File: src/rtl/operand_stack.sv
// Single-cycle operand stack with PUSH/POP/REPLACE/BINARY/CLEAR and a sticky trap.
// Latency: results visible after the accepting edge; backpressure: ready drops permanently once a trap is raised.
module operand_stack #(
    parameter int WIDTH = 64,
    parameter int DEPTH = 16
) (
    input  logic                         clk,
    input  logic                         reset,
    input  logic                         valid,
    input  logic [2:0]                   op,
    input  logic [WIDTH-1:0]             data_in,
    output logic                         ready,
    output logic [WIDTH-1:0]             top,
    output logic [WIDTH-1:0]             second,
    output logic                         result_empty,
    output logic                         full,
    output logic [$clog2(DEPTH+1)-1:0]   count,
    output logic [2:0]                   trap
);
    localparam int CW = $clog2(DEPTH+1);
    localparam int AW = (DEPTH > 1) ? $clog2(DEPTH) : 1;

    localparam logic [2:0] OP_NOP     = 3'd0;
    localparam logic [2:0] OP_PUSH    = 3'd1;
    localparam logic [2:0] OP_POP     = 3'd2;
    localparam logic [2:0] OP_REPLACE = 3'd3;
    localparam logic [2:0] OP_BINARY  = 3'd4;
    localparam logic [2:0] OP_CLEAR   = 3'd5;

    localparam logic [2:0] TRAP_NONE  = 3'd0;
    localparam logic [2:0] TRAP_UNDER = 3'd1;
    localparam logic [2:0] TRAP_OVER  = 3'd2;
    localparam logic [2:0] TRAP_ILL   = 3'd3;

    logic [WIDTH-1:0] mem [DEPTH];
    logic [CW-1:0]    count_q, count_nxt;
    logic [2:0]       trap_q, trap_nxt;
    logic             wr_en;
    logic [AW-1:0]    wr_addr;
    logic [AW-1:0]    ptr0, ptr1, ptr2;
    logic             is_empty, is_full, has_two;

    // ptr0 is the next free slot, ptr1 the top, ptr2 the entry below it
    assign ptr0 = AW'(count_q);
    assign ptr1 = AW'(count_q - CW'(1));
    assign ptr2 = AW'(count_q - CW'(2));

    assign is_empty = (count_q == '0);
    assign is_full  = (count_q == CW'(DEPTH));
    assign has_two  = (count_q >= CW'(2));

    assign ready        = (trap_q == TRAP_NONE);
    assign result_empty = is_empty;
    assign full         = is_full;
    assign count        = count_q;
    assign trap         = trap_q;
    assign top          = is_empty ? '0 : mem[ptr1];
    assign second       = has_two  ? mem[ptr2] : '0;

    always_comb begin
        wr_en     = 1'b0;
        wr_addr   = ptr0;
        count_nxt = count_q;
        trap_nxt  = trap_q;
        if (valid && ready) begin
            case (op)
                OP_NOP: ;
                OP_PUSH: begin
                    if (is_full) begin
                        trap_nxt = TRAP_OVER;
                    end else begin
                        wr_en     = 1'b1;
                        wr_addr   = ptr0;
                        count_nxt = count_q + CW'(1);
                    end
                end
                OP_POP: begin
                    if (is_empty) trap_nxt  = TRAP_UNDER;
                    else          count_nxt = count_q - CW'(1);
                end
                OP_REPLACE: begin
                    if (is_empty) begin
                        trap_nxt = TRAP_UNDER;
                    end else begin
                        wr_en   = 1'b1;
                        wr_addr = ptr1;
                    end
                end
                OP_BINARY: begin
                    if (!has_two) begin
                        trap_nxt = TRAP_UNDER;
                    end else begin
                        wr_en     = 1'b1;
                        wr_addr   = ptr2;
                        count_nxt = count_q - CW'(1);
                    end
                end
                OP_CLEAR: count_nxt = '0;
                default:  trap_nxt  = TRAP_ILL;
            endcase
        end
    end

    always_ff @(posedge clk or negedge reset) begin
        if (!reset) begin
            count_q <= '0;
            trap_q  <= TRAP_NONE;
        end else begin
            count_q <= count_nxt;
            trap_q  <= trap_nxt;
        end
    end

    // Storage is never reset; reads are masked by count so stale slots never leak out
    always_ff @(posedge clk) begin
        if (wr_en) mem[wr_addr] <= data_in;
    end
endmodule

File: config.mk
export PLATFORM = ihp-sg13g2
export DESIGN_NAME = operand_stack
export DESIGN_NICKNAME = d
export VERILOG_FILES = /design/src/rtl/operand_stack.sv
export SDC_FILE = /design/constraint.sdc
export NUM_CORES = 1
export LEC_CHECK = 0
export ABC_AREA = 1
export BUFFER_PORTS_ARGS = -buffer_cell sg13g2_buf_2
export CAP_MARGIN = 30
export CORE_MARGIN = 20
export CORE_UTILIZATION = 55
export CTS_CLUSTER_DIAMETER = 40
export DETAILED_ROUTE_END_ITERATION = 7
export PLACE_DENSITY = 0.74
export SETUP_SLACK_MARGIN = 0.05
export SLEW_MARGIN = 5
export SYNTH_ARGS = -nofsm -noshare
export SYNTH_HDL_FRONTEND = slang
export SYNTH_SLANG_ARGS = --single-unit
File: constraint.sdc
create_clock -name clk -period 3.3 [get_ports clk]
set_clock_uncertainty 0.1 [all_clocks]
set_input_delay 0.99 -clock clk [delete_from_list [all_inputs] [get_ports clk]]
set_output_delay 0.99 -clock clk [all_outputs]
set_load 0.02 [all_outputs]
### Word level (Yosys, flattened, before mapping)

Memories as Yosys holds them, arrays and structs flattened.
Cells that the tools add are included.

* memories: 1
* output and inout port bits: 139
* bits of input ports: 70
* flip-flop bits (word level): 8
* memory bits (writable): 1024

* equality and inequality tests: 12
* bitwise operators: 1
* magnitude comparators: 1
* add/subtract/negate cells: 3
* reductions and logical operators: 9
* multiplexer cells: 21

Memory list
* mem: words 16, width 64, read ports 2, clocked after memory_dff 0, write ports 1, line 35 `logic [WIDTH-1:0] mem [DEPTH];`

Operators with widths (number)
* 64-bit 2-to-1 mux: 2
* 5-bit one-hot mux with 4 select lines: 1
* 5-bit 2-to-1 mux: 3
* 4-bit 2-to-1 mux: 3
* 3-bit one-hot mux with 4 select lines: 1
* 2-bit != test (second input constant): 5
* 5-bit AND reduction: 2
* 3-bit 2-to-1 mux: 3
* 4-bit one-hot mux with 2 select lines: 1
* 3-bit by 2-bit equality test with 1-bit output (second input constant): 2
* 3-bit equality test (second input constant): 2
* 3-bit logical NOT: 2
* 1-bit 2-to-1 mux: 6
* 5-bit by 1-bit adder with 5-bit output (second input constant): 1
* 5-bit equality test (second input constant): 1
* 5-bit by 2-bit greater-or-equal comparator with 1-bit output (second input constant): 1
* 5-bit logical NOT: 1
* 5-bit by 1-bit subtractor with 5-bit output (second input constant): 1
* 4-bit nonzero test: 1
* 2-bit OR reduction: 2
* 4-bit by 2-bit subtractor with 4-bit output (second input constant): 1
* 3-bit by 1-bit equality test with 1-bit output (second input constant): 1
* 1-bit one-hot mux with 3 select lines: 1
* 2-bit by 1-bit != test with 1-bit output (second input constant): 1
* other kinds (2): 2

### Logic depth before layout (Yosys ltp)

Gate-level depths: netlist of the first run.

* depth after elaboration: 6
* mapped depth: 19

### Least setup slack after synthesis of the first run

Ideal clock, no wire load.

* kind: flip-flop to output port
* start point: register count_q[2], in the netlist count[2]
* end point: output top[7]
* arrival time: 1.385 ns
* setup slack: 0.825 ns
* data required time: 2.210 ns
* path buffers: 6
* stages on the path, launching flop included: 12
* path through: dfrbpq_1 > buf_8 > nor2_2 > buf_8 > buf_8 > nand3_1 > nand2_2 > buf_2 > buf_2 > buf_2 > a21oi_1 > a221oi_1

* cells in the longest elaborated chain, start to end: 3
* elaborated cells on any way between the ends: 4

Ends and longest elaborated chain
* from (decl): line 36 `logic [CW-1:0] count_q, count_nxt;`
* from (signal assigned): line 109 `count_q <= count_nxt;`
* 5-bit by 1-bit subtractor with 5-bit output
* memory 16 x 64 bit
* 64-bit 2-to-1 mux (*): line 57 `assign top = is_empty ? '0 : mem[ptr1];`
* to (decl): line 13 `output logic [WIDTH-1:0] top,`

Every way passes the cells marked *; elsewhere a longest branch is shown, timed or not.

### Worst setup path after layout of the first run

* start point: register count_q[0], in the netlist count[0]
* end point: output second[29]

* cells in the longest elaborated chain, start to end: 3
* elaborated cells on any way between the ends: 4

Ends and longest elaborated chain
* 4-bit by 2-bit subtractor with 4-bit output: line 46 `assign ptr2 = AW'(count_q - CW'(2));`
* memory 16 x 64 bit
* 64-bit 2-to-1 mux (*): line 58 `assign second = has_two ? mem[ptr2] : '0;`
* to (decl): line 14 `output logic [WIDTH-1:0] second,`

Marks and branches as above.

==> results of run 1 <==
## where the power goes
| group | switching [mW] | total [mW] | internal, mW |
|---|---|---|---|
| Sequential | 0.00826 | 17.0 | 17.0 |
| Combinational | 0.298 | 0.354 | 0.0540 |
| Clock | 5.96 | 21.9 | 16.0 |
| Total | 6.27 | 39.3 | 33.0 |
## metal layers
metal   global-route usage (%)  wire [um]  vias to the layer above
Metal1                       -          -                    32364
Metal3                    27.1     153000                     5108
Metal2                    39.9     157000                    32022
Metal4                    1.79      39900                      274
Metal5                   0.266       2990                        -
## flip-flops by register name, indices dropped and copies added, names as in the netlist
register / flops
mem: 1024
count: 5
trap: 2
## cell families (layout without fill, tap and decap cells)
family / Yosys count / in the layout / synth area share [%]
multiplexers: 24 / 24 / 0.363
AND/OR/NAND/NOR: 4391 / 4391 / 31.2
flip-flops: 1031 / 1031 / 42.1
XOR/XNOR: 3 / 3 / 0.0363
other: 2 / 1025 / 0.0121
AO/OA/AOI/OAI: 1710 / 1710 / 13.6
buffers and inverters: 1348 / 2551 / 12.6
## cell usage after synthesis, types with 35 or more instances
master / number / share of area [%]
nand2_1: 2020 / 12
nand3_1: 1331 / 10
dfrbpq_1: 1031 / 42
o21ai_1: 731 / 5.5
a21oi_1: 711 / 5.4
nand2_2: 501 / 4.5
inv_1: 445 / 2.0
buf_1: 427 / 2.6
buf_8: 190 / 3.7
buf_2: 175 / 1.3
nand2b_1: 167 / 1.3
a22oi_1: 119 / 1.1
nor2_1: 110 / 0.67
a21o_1: 98 / 1.0
nand4_1: 97 / 0.88
buf_16: 65 / 2.5
and3_1: 56 / 0.59
a221oi_1: 51 / 0.62
buf_4: 38 / 0.46
nor3_1: 35 / 0.26
## what timing repair did
action | 4_1_cts | 5_1_grt
setup buffers | 8 | 17
gates cloned | 0 | 0
hold endpoints to repair | 0 | 0
resized for setup | 360 | 334
setup endpoints to repair | 130 | 125
pin swaps | 7 | 38
## final cells by class
cell class	instances	area share, %
Multi-Input combinational cell	6128	36.8
Sequential cell	1031	34.1
Clock buffer	374	11.0
Timing Repair Buffer	1609	10.8
Tie cell	1025	5.02
Inverter	453	1.72
Clock inverter	115	0.569
## path summary, 6_finish.rpt
path                                       start               endpoint  cells after the start
setup reg to reg            count[1]$_DFFE_PN0P_   mem[9][47]$_DFFE_PP_                     16
setup / recovery            count[0]$_DFFE_PN0P_             second[29]                     12
max in group asynchronous                  reset   count[0]$_DFFE_PN0P_                      1
hold reg to reg            mem[13][61]$_DFFE_PP_  mem[13][61]$_DFFE_PP_                      2
min in group asynchronous                  reset    trap[0]$_DFFE_PN0P_                      1
hold / removal             mem[13][61]$_DFFE_PP_  mem[13][61]$_DFFE_PP_                      2
## critical path, stage by stage (launching register included)
cell and delay [ns]:
dfrbpq_2 0.28, buf_8 0.13, buf_2 0.14, buf_4 0.16
buf_2 0.12, buf_2 0.14, buf_2 0.15, a21oi_1 0.05
o21ai_1 0.06, a21o_1 0.13, nand4_1 0.09, and3_1 0.13
buf_2 0.10
## per-stage QoR
stage	power [mW]	area, sq um	setup TNS, ns
after floorplan	17.3	127000	0
after global placement	17.4	128000	0
after detailed placement	17.4	128000	0
after CTS	39.1	146000	-0.0418
after global routing	39.8	148000	-0.234
final	39.3	148000	0
==> reports/results.ini, run 1 <==
[status]
status=finished with violations
violations=max-fanout violations

[timing]
rsz0062_at_grt=true
slew_headroom_pct=81.4
setup_viol=0
max_freq_mhz=314
layout_worst_path_cycle_share_pct=96.6
drv_fanout=1
hold_viol=0
worst_slack_ns=0.112
timing.hold.ws_ns=0.184
period_needed_ns=3.19
worst_pin_slew_ns=0.466
slew_violations=0

[final_layout]
syn2layout_area_growth_pct=23.6
n_antenna_cell=0
fin_cells=10735
final_nets=10629
n_fill_cell=10143
final_common_cell=nand2_1
ff_latch_area_sq_um=50500
drive_gt1_share_pct=17.9
layout_common_cells=nand2_1 (2013), nand3_1 (1331), dfrbpq_1 (1028)
finalCoreUtilization_pct=68.9
multi_input_area_sq_um=54500

[yosys]
synth_cell_types=34
syn-cell-area_sq_um=120000
synth_seq_cells=1031
synthFlopType=dfrbpq_1
yosysSeqAreaShare_pct=42.1
synth.avg_cell_area_sq_um=14.1
ys_warn_count=1
synthesis.instances=8509

[routing]
drtIter0Drc=7018
vias_per_cell=6.50
antenna_left=0
drt_wl_total_um=352000
firstDrtPassIters=5
vias=69768
remaining_drc_errors=0
avgRoutedWirePerCell_um=32.8

[placement]
port_buffers=207
gp_congestion=0.543
dp_hpwl_um=258000
dp.cells=10221
pre_cts_slack_ns=0.119

[setup_path]
start_kind=flip-flop
rrSetupSlack_ns=0.28
critical_path_arrival_ns=2.10
endpoint_kind=primary output
critPathRequiredTime_ns=2.21
crit_type=reg2out
crit_fanout=8

[floorplanning]
initial_core_util_pct=55.7
io_pins=209
die_y_um=507
rows=122
dieArea_sq_um=257000
die-width_um=507
core-area_sq_um=215000
taps=0

[power]
p_leak_nw=5270
irDropWorstVdd_v=0.0119
power_density_nw_per_um2=265

[clock_tree]
cts_buffers=311
cts-root-buf=buf_16
clk_path_buf_depth=4
h-tree-depth=6
cts_tree=built
path_clk_slew_ns=0.02
clock_latency_ns=0.43
ctsHoldBuffers=0
numClockSinks=1031

[flow_run]
cap_violations=0

[global_route]
grt_pass1_vias=64635
gr-total-overflow=0
antenna_found_initial=0
grt_pass1_wl_um=508000
grt_use_total_pct=16.9
grt_start_max_net_pins=17

[hold_path]
hp-class=reg2reg

Power figures use the tool's default switching activity.
==> run 2, diff against run 1 <==
==> constraint.sdc (replaced) <==
create_clock -name clk -period 3.75 [get_ports clk]
set_clock_uncertainty 0.1 [all_clocks]
set_input_delay 1.125 -clock clk [delete_from_list [all_inputs] [get_ports clk]]
set_output_delay 1.125 -clock clk [all_outputs]
set_load 0.02 [all_outputs]
==> reports/results.ini, run 2 (synthesis gave the netlist of run 1 again) <==
[routing]
antenna_left=0  ; unchanged
drt-metal2-wl_um=153000  ; -2.6%
dr.max_layer_used=Metal5
dr_wl_metal3_um=153000  ; about the same
wl_metal4_um=38000  ; -4.8%
drtIter0Drc=6311  ; -10%
vias_per_cell=6.46  ; -0.62%
remaining_drc_errors=0  ; unchanged
vias=68837  ; -1.3%
avgRoutedWirePerCell_um=32.5  ; -0.83%
drt_wl_total_um=347000  ; -1.5%
firstDrtPassIters=5  ; unchanged

[global_route]
grt_use_total_pct=16.8  ; -0.11 points
grt_pass1_wl_um=505000  ; -0.58%
grt_pass1_vias=64272  ; -0.56%
antenna_found_initial=0  ; unchanged
grt_start_max_net_pins=17  ; unchanged
gr-total-overflow=0  ; unchanged

[timing]
layout_worst_path_cycle_share_pct=97.1
setup_viol=0  ; unchanged
timing.hold.ws_ns=0.182  ; -0.00242 ns
slew_violations=0  ; unchanged
worst_pin_slew_ns=0.516  ; +0.0491 ns
slew_headroom_pct=79.4  ; -2.0 points
rsz0062_at_grt=true
max_freq_mhz=275
hold_viol=0  ; unchanged
final.setup.tns_ns=0  ; unchanged
drv_fanout=1  ; unchanged
period_needed_ns=3.64

[floorplanning]
die-width_um=507  ; unchanged
initial_core_util_pct=55.7  ; unchanged
taps=0  ; unchanged
core-area_sq_um=215000  ; unchanged
rows=122  ; unchanged
dieArea_sq_um=257000  ; unchanged
die_y_um=507  ; unchanged
io_pins=209  ; unchanged

[setup_path]
crit_family=buffers and inverters
crit_top_cell=buf_1
start_kind=flip-flop
crit_buf_inv=4  ; -3
crit_fanout=8  ; unchanged
max_stage_delay_ns=0.31  ; +0.03 ns
crit_type=reg2out
critical_path_arrival_ns=2.41  ; +0.31 ns
critPathRequiredTime_ns=2.52  ; +0.31 ns
slowest_stage=buf_1
rrSetupSlack_ns=0.41  ; +0.13 ns
endpoint_kind=primary output
crit_path_cell_trace=nor2_2, buf_1, buf_1, buf_1, a22oi_1, nor3_1, nor3_1, a21oi_1, nor2_1, buf_2

[power]
p_leak_nw=5350  ; +1.4%
power_mw=34.8  ; -11%
irDropWorstVdd_v=0.0122  ; +2.3%
power_density_nw_per_um2=240  ; -9.3%

[final_layout]
n_antenna_cell=0  ; unchanged
final_common_cell=nand2_1
layout_common_cells=nand2_1 (2019), nand3_1 (1331), dfrbpq_1 (1030)
regMostFlops=mem
fin_cells=10658  ; -0.72%
final_nets=10562  ; -0.63%
design_area_sq_um=145000  ; -2.3%
drive_gt1_share_pct=14.4  ; -3.5 points
syn2layout_area_growth_pct=20.8
largest_reg_flops=1024  ; unchanged

[clock_tree]
h-tree-depth=6  ; unchanged
path_clk_slew_ns=0.02  ; about the same
cts_tree=built
numClockSinks=1031  ; unchanged
cts-root-buf=buf_16
clock_latency_ns=0.42  ; about the same
clk_path_buf_depth=4  ; unchanged
cts_buffers=315  ; +1.3%

[status]
status=finished with violations
violations=max-fanout violations

[placement]
dp_hpwl_um=257000  ; -0.59%
port_buffers=207  ; unchanged
dp.cells=10169  ; -0.51%
gp_congestion=0.537  ; -1.2%
dpl_cell_area_sq_um=127000  ; -1.0%

[hold_path]
hp-class=reg2reg

[flow_run]
cap_violations=0  ; unchanged

run 2: changes by cell type in the layout (fill, tap and decap cells not counted), moves of 6 or more:
cell,previous run,this run
buf_2,574,486
a21oi_1,680,708
nand2_1,2013,2019
nor3_2,8,2
buf_8,136,58
a21oi_2,31,3
nand2_2,508,502
buf_4,209,55
buf_1,717,977
nor3_1,28,34
run 2: worst paths after layout:
kind,start,endpoint,cells past startpoint
worst max register to register,count[1]$_DFFE_PN0P_,mem[14][30]$_DFFE_PP_,16
worst min-delay path,mem[11][54]$_DFFE_PP_,mem[11][54]$_DFFE_PP_,2
min in group asynchronous,reset,trap[0]$_DFFE_PN0P_,1
worst min register to register,mem[11][54]$_DFFE_PP_,mem[11][54]$_DFFE_PP_,2
max in group asynchronous,reset,count[1]$_DFFE_PN0P_,1
worst max-delay path,count[1]$_DFFE_PN0P_,top[23],10
run 2: metrics by stage:
step	utilization, %	setup slack, ns
after floorplan	-	1.14
after global placement	59.0	0.201
after detailed placement	59.0	0.153
after CTS	67.2	0.0112
after global routing	67.3	0.00361
final	67.3	0.110
run 2: worst min-delay path: stages, from the launching register on:
cell,delay [ns]
dfrbpq_1,0.17
nand2_1,0.04
nand2_1,0.04
run 2: report_power, final:
part / switching [mW] / internal [mW]
clock: 5.27 / 14.3
combinational: 0.262 / 0.0477
sequential: 0.00720 / 14.9
total: 5.53 / 29.2
run 2: repair_timing:
| action | 4_1_cts | 5_1_grt |
|---|---|---|
| setup endpoints to repair | 114 | 117 |
| gates resized for setup | 104 | 122 |
| pin swaps | 5 | 5 |
| hold buffers | 0 | 0 |
| setup buffers | 6 | 0 |
| cloned | 0 | 0 |
| hold endpoints to repair | 0 | 0 |
run 2: cell type report:
class / count / area [sq um]
sequential: 1031 / 50500
fill: 10602 / 70400
multi-input combinational: 6128 / 54300
tie: 1025 / 7440
clock buffer: 384 / 16600
inverter: 453 / 2510
clock inverter: 99 / 728
timing repair buffer: 1538 / 12800
run 2: routing by layer:
metal / track usage [%] / vias to the layer above
Metal5: 0.313 / -
Metal4: 2.13 / 238
Metal3: 26.9 / 4768
Metal2: 39.1 / 31591
Metal1: - / 32240
